Note: the PDK is modified. The flow below ran on IHP SG13G2 with a modified .lib file, in which the cells' delays, pin capacitances and power were randomly rescaled. The results are therefore not those of the original IHP SG13G2. The other PDK files (.lef, .gds, wire RC) are unchanged.

$ cat config.mk
export PLATFORM = ihp-sg13g2
export DESIGN_NAME = qbus_slave
export DESIGN_NICKNAME = d
export VERILOG_FILES = /design/src/rtl/qbus_pkg.sv /design/src/rtl/qsync.sv /design/src/rtl/qbus_slave.sv
export SDC_FILE = /design/constraint.sdc
export NUM_CORES = 1
export LEC_CHECK = 0
export BUFFER_PORTS_ARGS = -buffer_cell sg13g2_buf_2
export CAP_MARGIN = 10
export CORE_UTILIZATION = 54
export DETAILED_ROUTE_END_ITERATION = 16
export LIB_FILES = /design/modified/sg13g2_stdcell_typ_1p20V_25C.lib
export MAX_ROUTING_LAYER = Metal4
export PLACE_DENSITY_LB_ADDON = 0.12
export SYNTH_ARGS = -nofsm -noshare
export SYNTH_HDL_FRONTEND = slang
export SYNTH_HIERARCHICAL = 1
export SYNTH_SLANG_ARGS = --single-unit
$ cat constraint.sdc
create_clock -name clk -period 1.85 [get_ports clk]
set_input_delay 0.0925 -clock clk [delete_from_list [all_inputs] [get_ports clk]]
set_output_delay 0.0925 -clock clk [all_outputs]
set_load 0.05 [all_outputs]
$ cat src/rtl/qbus_pkg.sv
// Shared types and widths for the QBUS register-target slice.
package qbus_pkg;

    localparam int IOPAGE_BITS = 13;
    localparam int DAL_W       = 22;
    localparam int DATA_W      = 16;

    typedef enum logic [2:0] {
        ST_IDLE     = 3'd0,
        ST_WAIT_CMD = 3'd1,
        ST_RD_FETCH = 3'd2,
        ST_RD_SETUP = 3'd3,
        ST_RD_RPLY  = 3'd4,
        ST_WR_LATCH = 3'd5,
        ST_WR_RPLY  = 3'd6,
        ST_WAIT_END = 3'd7
    } qbus_state_e;

endpackage

$ cat src/rtl/qsync.sv
// Two-flop synchroniser for one asynchronous bus control line.
module qsync (
    input  logic clk,
    input  logic reset_n,
    input  logic d_i,
    output logic q_o
);

    logic meta_q;
    logic sync_q;

    always_ff @(posedge clk or negedge reset_n) begin
        if (!reset_n) begin
            meta_q <= 1'b0;
            sync_q <= 1'b0;
        end else begin
            meta_q <= d_i;
            sync_q <= meta_q;
        end
    end

    assign q_o = sync_q;

endmodule

$ cat src/rtl/qbus_slave.sv
// QBUS target for a small window of 16-bit device registers in the I/O page.
// Handshake: the master's SYNC/DIN/DOUT level changes are answered by TRPLY; each bus edge is seen two clocks late.
module qbus_slave
    import qbus_pkg::*;
#(
    parameter logic [IOPAGE_BITS-1:0] BASE_ADDR  = 13'o17200,
    parameter int                     NREGS_LOG2 = 3,
    parameter int                     RPLY_DLY   = 2
) (
    input  logic                  clk,
    input  logic                  reset_n,
    input  logic [DAL_W-1:0]      DAL_in,
    output logic [DAL_W-1:0]      DAL_out,
    output logic                  DALtx,
    input  logic                  RSYNC,
    input  logic                  RDIN,
    input  logic                  RDOUT,
    input  logic                  RWTBT,
    input  logic                  RBS7,
    input  logic                  RINIT,
    output logic                  TRPLY,
    output logic [NREGS_LOG2-1:0] reg_sel,
    output logic                  reg_rd,
    input  logic [DATA_W-1:0]     reg_rdata,
    output logic                  reg_wr,
    output logic [1:0]            reg_be,
    output logic [DATA_W-1:0]     reg_wdata,
    output logic                  bus_init,
    output qbus_state_e           dbg_state_o
);

    localparam int CNT_W = 8;

    logic s_sync, s_din, s_dout, s_init;
    logic sync_rise;
    logic addr_match;
    logic unused_dal;

    qbus_state_e           state_q, state_d;
    logic                  trply_q, trply_d;
    logic                  daltx_q, daltx_d;
    logic [DATA_W-1:0]     dal_q, dal_d;
    logic                  rd_q, rd_d;
    logic                  wr_q, wr_d;
    logic [1:0]            be_q, be_d;
    logic [NREGS_LOG2-1:0] sel_q, sel_d;
    logic [DATA_W-1:0]     wdata_q, wdata_d;
    logic                  a0_q, a0_d;
    logic [CNT_W-1:0]      cnt_q, cnt_d;
    logic                  sync_prev_q;

    qsync u_sync_sync (.clk(clk), .reset_n(reset_n), .d_i(RSYNC), .q_o(s_sync));
    qsync u_sync_din  (.clk(clk), .reset_n(reset_n), .d_i(RDIN),  .q_o(s_din));
    qsync u_sync_dout (.clk(clk), .reset_n(reset_n), .d_i(RDOUT), .q_o(s_dout));
    qsync u_sync_init (.clk(clk), .reset_n(reset_n), .d_i(RINIT), .q_o(s_init));

    assign sync_rise  = s_sync & ~sync_prev_q;
    // High DAL bits carry no address information once BS7 selects the I/O page.
    assign addr_match = RBS7 && (DAL_in[IOPAGE_BITS-1:NREGS_LOG2+1] ==
                                 BASE_ADDR[IOPAGE_BITS-1:NREGS_LOG2+1]);
    assign unused_dal = ^DAL_in[DAL_W-1:DATA_W];

    always_comb begin
        state_d = state_q;
        trply_d = trply_q;
        daltx_d = daltx_q;
        dal_d   = dal_q;
        rd_d    = 1'b0;
        wr_d    = 1'b0;
        be_d    = be_q;
        sel_d   = sel_q;
        wdata_d = wdata_q;
        a0_d    = a0_q;
        cnt_d   = cnt_q;

        if (s_init) begin
            state_d = ST_IDLE;
            trply_d = 1'b0;
            daltx_d = 1'b0;
        end else begin
            case (state_q)
                ST_IDLE: begin
                    if (sync_rise) begin
                        if (addr_match) begin
                            sel_d   = DAL_in[NREGS_LOG2:1];
                            a0_d    = DAL_in[0];
                            state_d = ST_WAIT_CMD;
                        end else begin
                            state_d = ST_WAIT_END;
                        end
                    end
                end
                ST_WAIT_CMD: begin
                    if (s_din) begin
                        rd_d    = 1'b1;
                        state_d = ST_RD_FETCH;
                    end else if (s_dout) begin
                        state_d = ST_WR_LATCH;
                    end else if (!s_sync) begin
                        state_d = ST_IDLE;
                    end
                end
                ST_RD_FETCH: begin
                    dal_d   = reg_rdata;
                    daltx_d = 1'b1;
                    cnt_d   = CNT_W'(RPLY_DLY);
                    state_d = ST_RD_SETUP;
                end
                ST_RD_SETUP: begin
                    // Reply lands on the clock the counter reaches zero.
                    if (cnt_q <= 8'd1) begin
                        cnt_d   = '0;
                        trply_d = 1'b1;
                        state_d = ST_RD_RPLY;
                    end else begin
                        cnt_d = cnt_q - 8'd1;
                    end
                end
                ST_RD_RPLY: begin
                    if (!s_din) begin
                        trply_d = 1'b0;
                        daltx_d = 1'b0;
                        state_d = ST_WAIT_CMD;
                    end
                end
                ST_WR_LATCH: begin
                    wdata_d = DAL_in[DATA_W-1:0];
                    be_d    = RWTBT ? (a0_q ? 2'b10 : 2'b01) : 2'b11;
                    wr_d    = 1'b1;
                    trply_d = 1'b1;
                    state_d = ST_WR_RPLY;
                end
                ST_WR_RPLY: begin
                    if (!s_dout) begin
                        trply_d = 1'b0;
                        state_d = ST_WAIT_END;
                    end
                end
                ST_WAIT_END: begin
                    if (!s_sync) state_d = ST_IDLE;
                end
                default: state_d = ST_IDLE;
            endcase
        end
    end

    always_ff @(posedge clk or negedge reset_n) begin
        if (!reset_n) begin
            state_q     <= ST_IDLE;
            trply_q     <= 1'b0;
            daltx_q     <= 1'b0;
            dal_q       <= '0;
            rd_q        <= 1'b0;
            wr_q        <= 1'b0;
            be_q        <= '0;
            sel_q       <= '0;
            wdata_q     <= '0;
            a0_q        <= 1'b0;
            cnt_q       <= '0;
            sync_prev_q <= 1'b0;
        end else begin
            state_q     <= state_d;
            trply_q     <= trply_d;
            daltx_q     <= daltx_d;
            dal_q       <= dal_d;
            rd_q        <= rd_d;
            wr_q        <= wr_d;
            be_q        <= be_d;
            sel_q       <= sel_d;
            wdata_q     <= wdata_d;
            a0_q        <= a0_d;
            cnt_q       <= cnt_d;
            sync_prev_q <= s_sync;
        end
    end

    assign DAL_out     = {{(DAL_W-DATA_W){1'b0}}, dal_q};
    assign DALtx       = daltx_q;
    assign TRPLY       = trply_q;
    assign reg_sel     = sel_q;
    assign reg_rd      = rd_q;
    assign reg_wr      = wr_q;
    assign reg_be      = be_q;
    assign reg_wdata   = wdata_q;
    assign bus_init    = s_init;
    assign dbg_state_o = state_q;

endmodule

$ cat ihp-sg13g2_excerpts/config.mk
# Some lines of ihp-sg13g2/config.mk
# A value set with ?= is a default, which the design's own settings replace.
export DONT_USE_CELLS += \
sg13g2_lgcp_1 \
sg13g2_sighold \
sg13g2_slgcp_1 \
sg13g2_dfrbp_2
export IO_PLACER_V ?= Metal2
export IO_PLACER_H ?= Metal3
export MIN_ROUTING_LAYER    ?= Metal2
export MAX_ROUTING_LAYER    ?= Metal5
$ cat ihp-sg13g2_excerpts/tech.lef
# Some lines of ihp-sg13g2/lef/sg13g2_tech.lef
LAYER Metal1
  TYPE ROUTING ;
  DIRECTION HORIZONTAL ;
  PITCH 0.42 ;
  WIDTH 0.16 ;
END Metal1
LAYER Metal2
  TYPE ROUTING ;
  DIRECTION VERTICAL ;
  PITCH 0.48 ;
  WIDTH 0.20 ;
END Metal2
LAYER Metal3
  TYPE ROUTING ;
  DIRECTION HORIZONTAL ;
  PITCH 0.42 ;
  WIDTH 0.20 ;
END Metal3
LAYER Metal4
  TYPE ROUTING ;
  DIRECTION VERTICAL ;
  PITCH 0.48 ;
  WIDTH 0.20 ;
END Metal4
LAYER Metal5
  TYPE ROUTING ;
  DIRECTION HORIZONTAL ;
  PITCH 0.42 ;
  WIDTH 0.20 ;
END Metal5
# Some lines of ihp-sg13g2/lef/sg13g2_stdcell.lef
SITE CoreSite
  CLASS CORE ;
  SIZE 0.48 BY 3.78 ;
END CoreSite
$ cat ihp-sg13g2_excerpts/setRC.tcl
# Some lines of ihp-sg13g2/setRC.tcl
# kohm/um and pF/um, for estimates until the routed wires are extracted.
set_layer_rc -layer Metal2 -resistance 2.53519E-03 -capacitance 1.69121E-04
set_layer_rc -layer Metal3 -resistance 1.54329E-03 -capacitance 1.82832E-04
set_layer_rc -layer Metal4 -resistance 6.31424E-04 -capacitance 1.66454E-04
set_layer_rc -layer Metal5 -resistance 6.84051E-04 -capacitance 8.57431E-05
set_wire_rc -signal -resistance 2.07259E-03 -capacitance 1.73072E-04
set_wire_rc -clock -resistance 2.48603E-03 -capacitance 1.44812E-04
$ cat ihp-sg13g2_excerpts/modified/cells.lib
/* modified .lib (not the original values) */
/* Excerpt of the modified library that the flow read. It holds, for a selection of cell families,
   the type with the most instances after synthesis. Some cells of the worst setup path after
   synthesis are included. Delay tables are given for some arcs of that path, cut to the rows and
   columns near its slews and loads. Where several tables fit an arc's edges, the slowest sets its
   delay; tables that set no delay on this path are left out. The other tables are samples, cut to
   their first index points. Other cells, attributes and tables are omitted. */
/* /design/modified/sg13g2_stdcell_typ_1p20V_25C.lib (modified) */
library (sg13g2_stdcell_typ_1p20V_25C) {
  delay_model : table_lookup;
  capacitive_load_unit (1,pf);
  leakage_power_unit : "1pW";
  time_unit : "1ns";
  voltage_unit : "1V";
  nom_voltage : 1.2;
  power_lut_template (POWER_7x7ds1) {
    variable_1 : input_transition_time;
    variable_2 : total_output_net_capacitance;
  }
  lu_table_template (TIMING_DELAY_7x7ds1) {
    variable_1 : input_net_transition;
    variable_2 : total_output_net_capacitance;
  }
  power_lut_template (passive_POWER_7x1ds1) {
    variable_1 : input_transition_time;
  }
  cell (sg13g2_a21oi_1) {
    area : 9.072;
    cell_leakage_power : 68.6862;
    pin (Y) {
      direction : "output";
      function : "!((A1*A2)+B1)";
    }
    pin (A1) {
      direction : "input";
      capacitance : 0.00283308;
    }
    pin (A2) {
      direction : "input";
      capacitance : 0.00286652;
    }
    pin (B1) {
      direction : "input";
      capacitance : 0.00270559;
    }
  }
  cell (sg13g2_a22oi_1) {
    area : 10.8486;
    pin (Y) {
      direction : "output";
      function : "!((A1*A2)+(B1*B2))";
      timing () {
        related_pin : "A2";
        timing_sense : negative_unate;
        timing_type : combinational;
        when : "(A1 * B1)";
        cell_rise (TIMING_DELAY_7x7ds1) {
          index_1 ("0.0186, 0.0966");
          index_2 ("0.001, 0.0234");
          values ( \
            "0.064461, 0.201779", \
            "0.0960091, 0.237249" \
          );
        }
      }
    }
    pin (A1) {
      direction : "input";
      capacitance : 0.00291739;
    }
    pin (A2) {
      direction : "input";
      capacitance : 0.00290995;
    }
    pin (B1) {
      direction : "input";
      capacitance : 0.0028556;
    }
    pin (B2) {
      direction : "input";
      capacitance : 0.00283447;
    }
  }
  cell (sg13g2_and3_1) {
    area : 12.7008;
    cell_leakage_power : 93.8637;
    pin (X) {
      direction : "output";
      function : "(A*B*C)";
      timing () {
        related_pin : "A";
        timing_sense : positive_unate;
        timing_type : combinational;
        cell_rise (TIMING_DELAY_7x7ds1) {
          index_1 ("0.0186, 0.0966");
          index_2 ("0.001, 0.0234");
          values ( \
            "0.0961934, 0.177094", \
            "0.130219, 0.211665" \
          );
        }
      }
    }
    pin (A) {
      direction : "input";
      capacitance : 0.00301751;
    }
    pin (B) {
      direction : "input";
      capacitance : 0.00299215;
    }
    pin (C) {
      direction : "input";
      capacitance : 0.00300175;
    }
  }
  cell (sg13g2_buf_1) {
    area : 7.2576;
    cell_leakage_power : 73.9124;
    pin (X) {
      direction : "output";
      function : "A";
      timing () {
        related_pin : "A";
        timing_sense : positive_unate;
        timing_type : combinational;
        cell_rise (TIMING_DELAY_7x7ds1) {
          index_1 ("0.0186, 0.0966");
          index_2 ("0.001, 0.0234, 0.039");
          values ( \
            "0.0298205, 0.069189, 0.0953346", \
            "0.0497846, 0.0895368, 0.115725" \
          );
        }
      }
    }
    pin (A) {
      direction : "input";
      capacitance : 0.00203705;
    }
  }
  cell (sg13g2_dfrbpq_1) {
    area : 48.9888;
    cell_leakage_power : 464.57;
    pin (Q) {
      direction : "output";
      function : "IQ";
      timing () {
        related_pin : "CLK";
        timing_sense : non_unate;
        timing_type : rising_edge;
        cell_rise (TIMING_DELAY_7x7ds1) {
          index_1 ("0.0186, 0.0966, 0.174");
          index_2 ("0.039, 0.0648, 0.108");
          values ( \
            "0.270169, 0.343477, 0.46541", \
            "0.309197, 0.382139, 0.504152", \
            "0.335244, 0.408175, 0.530151" \
          );
        }
      }
    }
    pin (CLK) {
      direction : "input";
      capacitance : 0.00351749;
      internal_power () {
        rise_power (passive_POWER_7x1ds1) {
          index_1 ("0.0186, 0.0966, 0.174");
          values ( \
            "0.00905838, 0.00874161, 0.00876326" \
          );
        }
      }
    }
    pin (D) {
      direction : "input";
      capacitance : 0.00180292;
    }
    pin (RESET_B) {
      direction : "input";
      capacitance : 0.00646006;
    }
    ff (IQ,IQN) {
      clear : "RESET_B'";
      clocked_on : "CLK";
      next_state : "D";
    }
  }
  cell (sg13g2_inv_1) {
    area : 5.4432;
    cell_leakage_power : 32.1316;
    pin (Y) {
      direction : "output";
      function : "!(A)";
      timing () {
        related_pin : "A";
        timing_sense : negative_unate;
        timing_type : combinational;
        cell_rise (TIMING_DELAY_7x7ds1) {
          index_1 ("0.0186, 0.0966");
          index_2 ("0.001, 0.0234");
          values ( \
            "0.0131614, 0.054334", \
            "0.0254934, 0.0815226" \
          );
        }
      }
    }
    pin (A) {
      direction : "input";
      capacitance : 0.00352696;
    }
  }
  cell (sg13g2_mux2_1) {
    area : 18.144;
    cell_leakage_power : 214.315;
    pin (X) {
      direction : "output";
      function : "(!S*A0)+(S*A1)";
      timing () {
        related_pin : "A0";
        timing_sense : positive_unate;
        timing_type : combinational;
        cell_rise (TIMING_DELAY_7x7ds1) {
          index_1 ("0.0186, 0.0966, 0.174");
          index_2 ("0.001, 0.0234");
          values ( \
            "0.074652, 0.141382", \
            "0.108209, 0.175254", \
            "0.131045, 0.198933" \
          );
        }
      }
      internal_power () {
        related_pin : "S";
        rise_power (POWER_7x7ds1) {
          index_1 ("0.0186, 0.0966, 0.174");
          index_2 ("0.001, 0.0234, 0.039");
          values ( \
            "0.00707988, 0.00737675, 0.0073982", \
            "0.00700864, 0.00729045, 0.007336", \
            "0.0069843, 0.00721089, 0.00725894" \
          );
        }
      }
    }
    pin (A0) {
      direction : "input";
      capacitance : 0.00269713;
    }
    pin (A1) {
      direction : "input";
      capacitance : 0.00279807;
    }
    pin (S) {
      direction : "input";
      capacitance : 0.0048988;
    }
  }
  cell (sg13g2_nand2_1) {
    area : 7.2576;
    cell_leakage_power : 58.4968;
    pin (Y) {
      direction : "output";
      function : "!(A*B)";
      timing () {
        related_pin : "B";
        timing_sense : negative_unate;
        timing_type : combinational;
        cell_fall (TIMING_DELAY_7x7ds1) {
          index_1 ("0.0966, 0.174, 0.3294");
          index_2 ("0.001, 0.0234");
          values ( \
            "0.0567097, 0.156807", \
            "0.0702726, 0.186541", \
            "0.0877164, 0.235207" \
          );
        }
      }
    }
    pin (A) {
      direction : "input";
      capacitance : 0.00274163;
    }
    pin (B) {
      direction : "input";
      capacitance : 0.00282921;
    }
  }
  cell (sg13g2_nand2_2) {
    area : 10.8864;
    pin (Y) {
      direction : "output";
      function : "!(A*B)";
      timing () {
        related_pin : "A";
        timing_sense : negative_unate;
        timing_type : combinational;
        cell_fall (TIMING_DELAY_7x7ds1) {
          index_1 ("0.0966, 0.174, 0.3294");
          index_2 ("0.001, 0.0468, 0.078");
          values ( \
            "0.046231, 0.161391, 0.225331", \
            "0.0574364, 0.195551, 0.263414", \
            "0.0725187, 0.249296, 0.328629" \
          );
        }
      }
    }
    pin (A) {
      direction : "input";
      capacitance : 0.00531204;
    }
    pin (B) {
      direction : "input";
      capacitance : 0.00542747;
    }
  }
  cell (sg13g2_nor2_1) {
    area : 7.2576;
    cell_leakage_power : 77.1189;
    pin (Y) {
      direction : "output";
      function : "!(A+B)";
    }
    pin (A) {
      direction : "input";
      capacitance : 0.0035576;
    }
    pin (B) {
      direction : "input";
      capacitance : 0.0034153;
    }
  }
  cell (sg13g2_nor3_2) {
    area : 16.3296;
    pin (Y) {
      direction : "output";
      function : "!(A+B+C)";
      timing () {
        related_pin : "C";
        timing_sense : negative_unate;
        timing_type : combinational;
        cell_rise (TIMING_DELAY_7x7ds1) {
          index_1 ("0.0966, 0.174, 0.3294");
          index_2 ("0.001, 0.0468");
          values ( \
            "0.0417164, 0.169703", \
            "0.0502747, 0.188069", \
            "0.0620328, 0.223685" \
          );
        }
      }
    }
    pin (A) {
      direction : "input";
      capacitance : 0.00673884;
    }
    pin (B) {
      direction : "input";
      capacitance : 0.00672961;
    }
    pin (C) {
      direction : "input";
      capacitance : 0.00651906;
    }
  }
  cell (sg13g2_o21ai_1) {
    area : 9.072;
    cell_leakage_power : 117.775;
    pin (Y) {
      direction : "output";
      function : "!((A1+A2)*B1)";
      timing () {
        related_pin : "A1";
        timing_sense : negative_unate;
        timing_type : combinational;
        cell_rise (TIMING_DELAY_7x7ds1) {
          index_1 ("0.0186, 0.0966, 0.174");
          index_2 ("0.001, 0.0234, 0.039");
          values ( \
            "0.0521364, 0.174429, 0.258168", \
            "0.0743717, 0.199705, 0.283664", \
            "0.0888295, 0.221337, 0.305603" \
          );
        }
      }
      internal_power () {
        related_pin : "B1";
        rise_power (POWER_7x7ds1) {
          index_1 ("0.0186, 0.0966");
          index_2 ("0.001, 0.0234, 0.039");
          values ( \
            "0.00139817, 0.00182217, 0.00181587", \
            "0.00127155, 0.00162731, 0.00165948" \
          );
        }
      }
    }
    pin (A1) {
      direction : "input";
      capacitance : 0.00330412;
    }
    pin (A2) {
      direction : "input";
      capacitance : 0.00327379;
    }
    pin (B1) {
      direction : "input";
      capacitance : 0.00314544;
    }
  }
  cell (sg13g2_or2_1) {
    area : 9.072;
    cell_leakage_power : 56.2985;
    pin (X) {
      direction : "output";
      function : "(A+B)";
    }
    pin (A) {
      direction : "input";
      capacitance : 0.00241938;
    }
    pin (B) {
      direction : "input";
      capacitance : 0.00225118;
    }
  }
  cell (sg13g2_or3_1) {
    area : 12.7008;
    pin (X) {
      direction : "output";
      function : "(A+B+C)";
      timing () {
        related_pin : "B";
        timing_sense : positive_unate;
        timing_type : combinational;
        cell_fall (TIMING_DELAY_7x7ds1) {
          index_1 ("0.0186, 0.0966, 0.174");
          index_2 ("0.001, 0.0234");
          values ( \
            "0.133231, 0.211218", \
            "0.162523, 0.240788", \
            "0.184256, 0.264166" \
          );
        }
      }
    }
    pin (A) {
      direction : "input";
      capacitance : 0.00254235;
    }
    pin (B) {
      direction : "input";
      capacitance : 0.00247708;
    }
    pin (C) {
      direction : "input";
      capacitance : 0.00235502;
    }
  }
  cell (sg13g2_tielo) {
    area : 7.2576;
    cell_leakage_power : 37.0227;
    pin (L_LO) {
      direction : "output";
      function : "0";
    }
  }
}
# results with the modified .lib
* The excerpt's cells in the synthesized netlist
Instances and area:
- dfrbpq_1 | number 62, area of all instances 3037.3 um^2
- mux2_1 | number 37, area of all instances 671.3 um^2
- o21ai_1 | number 16, area of all instances 145.2 um^2
- nand2_1 | number 12, area of all instances 87.1 um^2
- buf_1 | number 11, area of all instances 79.8 um^2
- nor2_1 | number 8, area of all instances 58.1 um^2
- inv_1 | number 8, area of all instances 43.5 um^2
- a21oi_1 | number 7, area of all instances 63.5 um^2
- a22oi_1 | number 5, area of all instances 54.2 um^2
- or2_1 | number 3, area of all instances 27.2 um^2
- nor3_2 | number 2, area of all instances 32.7 um^2
- and3_1 | number 2, area of all instances 25.4 um^2
- nand2_2 | number 2, area of all instances 21.8 um^2
- or3_1 | number 1, area of all instances 12.7 um^2
- tielo | number 1, area of all instances 7.3 um^2
- other types (13) | number 41, area of all instances 430.0 um^2
- total | number 218, area of all instances 4797.1 um^2

* Worst setup path after synthesis, arc by arc
Ideal clock, no wire load.
Start of the path: path kind flip-flop to flip-flop, launch clock arrival 0.0000 ns
Arc by arc:
- dfrbpq_1 | timing arc CLK to Q, edges rise to rise, input transition 0.0000 ns, load capacitance 0.0683 pF, cell delay 0.3441 ns, output arrival 0.3441 ns
- nand2_1 | timing arc B to Y, edges rise to fall, input transition 0.2886 ns, load capacitance 0.0096 pF, cell delay 0.1369 ns, output arrival 0.4810 ns
- nor3_2 | timing arc C to Y, edges fall to rise, input transition 0.1040 ns, load capacitance 0.0190 pF, cell delay 0.0934 ns, output arrival 0.5743 ns
- nand2_2 | timing arc A to Y, edges rise to fall, input transition 0.0972 ns, load capacitance 0.0171 pF, cell delay 0.0868 ns, output arrival 0.6612 ns
- or3_1 | timing arc B to X, edges fall to fall, input transition 0.0701 ns, load capacitance 0.0059 pF, cell delay 0.1697 ns, output arrival 0.8309 ns
- a22oi_1 | timing arc A2 to Y, edges fall to rise, input transition 0.0451 ns, load capacitance 0.0018 pF, cell delay 0.0801 ns, output arrival 0.9110 ns
End of the path: arrival 0.9110 ns, required time 1.7192 ns, setup slack 0.8083 ns

# results with the modified .lib
==> results_tabular.tex <==
\begin{tabular}{lr}
\hline
Metric & Value \\
\hline
\multicolumn{2}{l}{\textbf{Outcome}} \\
Status & complete, but fails checks \\
Violations in the final reports & fanout limit \\
\multicolumn{2}{l}{\textbf{Clock network}} \\
Post-CTS Hold Buffers & 4 \\
Sink count of the clock tree & 62 \\
Post-CTS sizing & 0 \\
Post-CTS clock slew at the launch and capture registers of the worst setup and hold paths & $\sim$20 ps \\
Bufs on Longest Clock Path & 2 \\
Clock insertion delay at the later pin of the skew report & approximately 180 ps \\
Clock tree from TritonCTS & done \\
TritonCTS Buffers & 17 \\
Buffers inserted during post-CTS setup optimization & 0 \\
Clock root buffer & sg13g2\_buf\_4 \\
Number of levels the H-tree was split into & 4 \\
\multicolumn{2}{l}{\textbf{Drt}} \\
Number of nets with antenna violations after detailed routing & 0 \\
Detailed-routed wire length on Metal3 & roughly 3500 µm \\
Top layer reached by signal wires & Metal4 \\
Wire length on Metal4 & about 140 µm \\
DR WL/cell & around 25 µm \\
Total length of routed wires & $\sim$8500 µm \\
First DRT Iteration DRCs & 65 \\
First-pass DRT Iterations & 4 \\
Wire length the detailed router placed on Metal2 & $\sim$4900 µm \\
Via-to-Cell Ratio & between 5 and 6 \\
Residual DRC & 0 \\
Vias after detailed routing & 1855 \\
\multicolumn{2}{l}{\textbf{Final layout}} \\
Nets & between 300 and 400 \\
Syn-to-layout area delta & 26.70\% \\
Total inserted antenna cells & 0 \\
Fillcell total & $\sim$400 \\
Layout cell share with drive strength beyond 1 & 31.55\% \\
End-of-flow core utilization & between 70\% and 80\% \\
\multicolumn{2}{l}{\textbf{STA}} \\
Final-report hold violation count & 0 \\
Worst slew pin tran & approximately 230 ps \\
Tightest hold margin & between 80 and 90 ps \\
Part of the cycle the worst path needs & $\sim$57\% \\
Setup violators final & 0 \\
Post-layout minimum cycle time & about 1100 ps \\
Setup slack of the critical path after layout & roughly 800 ps \\
Fmax & approximately 0.95 GHz \\
Max-fanout violation count & 1 \\
Total negative slack & 0 ps \\
Max-slew violation count & 0 \\
Slew headroom & between 90\% and 100\% \\
Worst clock skew & between 2 and 3 ps \\
RSZ-0062 raised after global routing & false \\
\multicolumn{2}{l}{\textbf{Synth}} \\
Cell area after technology mapping & between 4000 and 5000 µm² \\
Post-Syn Instances & between 200 and 250 \\
Portion of synthesized cell area occupied by the leading cell type & a little over three fifths \\
Main area contributors after synthesis & sg13g2\_dfrbpq\_1 63\%, sg13g2\_mux2\_1 14\%, sg13g2\_o21ai\_1 3.0\%, sg13g2\_nand2\_1 1.8\%, sg13g2\_buf\_1 1.7\% \\
Average cell area after synthesis & approximately 22 µm² \\
Synth warn & 7 \\
Share of the yosys chip area belonging to registers & 63.32\% \\
Number of register bits inferred by synthesis & 62 \\
Most used DFF post-synth & sg13g2\_dfrbpq\_1 \\
Post-synthesis cell type with the largest combined area & sg13g2\_dfrbpq\_1 \\
Number of different library cells in the post-synthesis netlist & 28 \\
\multicolumn{2}{l}{\textbf{Setup path}} \\
Worst reg2reg endpoint & cnt\_q[4] \\
Setup crit end kind & flop \\
Register-to-Register Path Depth & 5 \\
Worst-path maximum fanout & 8 \\
Crit path kind & reg2reg \\
Critical register-to-register path startpoint & dbg\_state\_o[1] \\
Reg-to-reg slack, setup & between 700 and 800 ps \\
Required time worst endpoint & 1890 ps \\
Data arrival at the endpoint of the critical path & about 1100 ps \\
Startpoint kind of the worst setup timing path & flop \\
\multicolumn{2}{l}{\textbf{Power and ir drop}} \\
Power per standard cell area & around 800 nW/µm² \\
Static leakage & about 140 nW \\
VDD IR-drop max & between 0.005 and 0.006 V \\
\multicolumn{2}{l}{\textbf{Floorplan}} \\
Die Ht & roughly 130 µm \\
Std-Cell Rows & 24 \\
Well-Tap Cells & 0 \\
Floorplan die area & approximately 17000 µm² \\
Effective utilization at floorplan & between 50\% and 60\% \\
Core footprint & around 8500 µm² \\
Die W & 129.3 µm \\
I/O pins & between 90 and 100 \\
\multicolumn{2}{l}{\textbf{Global route}} \\
First-pass GRT wire length & roughly 13000 µm \\
Global routing usage summed across all routing layers & between 10\% and 20\% \\
Via count of the first global-routing pass & about 2100 \\
Grt ovf & 0 \\
Number of antenna violations at the first check in global routing & 0 \\
Maximum number of pins on one net before global-route repair & 17 \\
\multicolumn{2}{l}{\textbf{Worst hold path}} \\
Hold path depth & 2 \\
Path class of the lowest-slack min-delay path & in2reg \\
Hold Startpoint & reg\_rdata[4] \\
Endpoint of the worst hold path & dal\_q[4] \\
\multicolumn{2}{l}{\textbf{Placed design}} \\
HPWL Detailed & 6903 µm \\
Port buffer count & between 80 and 90 \\
Setup slack at placement & just over 800 ps \\
Global placer's final weighted congestion & between 0.7 and 0.8 \\
\multicolumn{2}{l}{\textbf{Flow run}} \\
Number of max-cap violations & 0 \\
\hline
\end{tabular}
[registers in the layout (all words and copies together) (netlist names), 2 cells and up]
name / count
reg_be: 2
dal_q: 16
cnt_q: 8
dbg_state_o: 3
reg_sel: 3
reg_wdata: 16
[cells in the mapped netlist (all sizes together) (6+ instances only)]
master and instances:
mux2 37, buf 15, o21ai 16, nor2b 7, a21oi 7, nor3 6, nand3 7, nand2 14
inv 8, nand2b 6, dfrbpq 62, nor2 9
[layer usage]
metal | GRT usage, % | vias to the layer above
Metal1 | - | 1036
Metal2 | 18.73 | 796
Metal3 | 11.60 | 23
Metal4 | 0.2574 | 0
Metal5 | - | -
[power by group]
group | switching (W) | internal, W | total [W]
clock | 0.000375 | 0.000616 | 0.000990
combinational | 0.00114 | 0.000528 | 0.00167
sequential | 0.000189 | 0.00203 | 0.00222
total | 0.00170 | 0.00318 | 0.00488
[cell usage in the layout, fill, tap and decap left out, drive strengths merged]
cell	count
or2	3
o21ai	16
and4	1
nor3	6
a21oi	7
or3	1
mux2	37
inv	10
a221oi	1
a22oi	5
a21o	3
dlygate4sd3	4
nand3b	1
nor2b	7
and3	2
nand4	3
nor2	9
buf	122
nand2	14
and2	1
nand2b	6
nand3	7
dfrbpq	62
nor4	2
tielo	6
[layout make-up]
| type | count | area [µm²] | area share [%] |
|---|---|---|---|
| Timing Repair Buffer | 109 | 979.8 | 16.12 |
| Multi-Input combinational cell | 132 | 1571 | 25.85 |
| Tie cell | 6 | 43.55 | 0.7164 |
| Inverter | 8 | 43.55 | 0.7164 |
| Clock buffer | 17 | 391.9 | 6.448 |
| Sequential cell | 62 | 3037 | 49.97 |
| Clock inverter | 2 | 10.89 | 0.1791 |
[through the flow]
stage          total power [W]  instance area, µm²  std cells
3_5_place_dp          0.003917                5610        313
3_3_place_gp          0.003879                5610        313
2_1_floorplan         0.003405                4834        223
5_1_grt               0.005120                6078        336
4_1_cts               0.004932                6078        336
6_report              0.004881                6078        336
[cells by family after synthesis]
kind of cell / share of synthesized area, %
buffers and inverters: 3.782
AO/OA/AOI/OAI: 6.577
flip-flops: 63.32
other: 0.1513
multiplexers: 13.99
AND/OR/NAND/NOR: 12.18
[how the worst max path moves through the flow]
stage | startpoint | slack, ps | endpoint | depth (start not counted)
floorplan | dbg_state_o[1] | 810 | cnt_q[4] | 5
global placement | dbg_state_o[1] | 810 | cnt_q[4] | 5
detailed placement | dbg_state_o[2] | 810 | dal_q[7] | 6
CTS | dbg_state_o[1] | 810 | cnt_q[4] | 5
global route | dbg_state_o[1] | 720 | cnt_q[4] | 5
finish | dbg_state_o[1] | 800 | cnt_q[4] | 5
[critical path, cell delays in order, from the launching register on]
cell and delay (ps):
sg13g2_dfrbpq_1 290, sg13g2_nand2_1 130, sg13g2_nor3_2 100, sg13g2_nand2_2 120
sg13g2_or3_1 190, sg13g2_a22oi_1 90
Note: power is estimated with default switching activity, not from simulation.
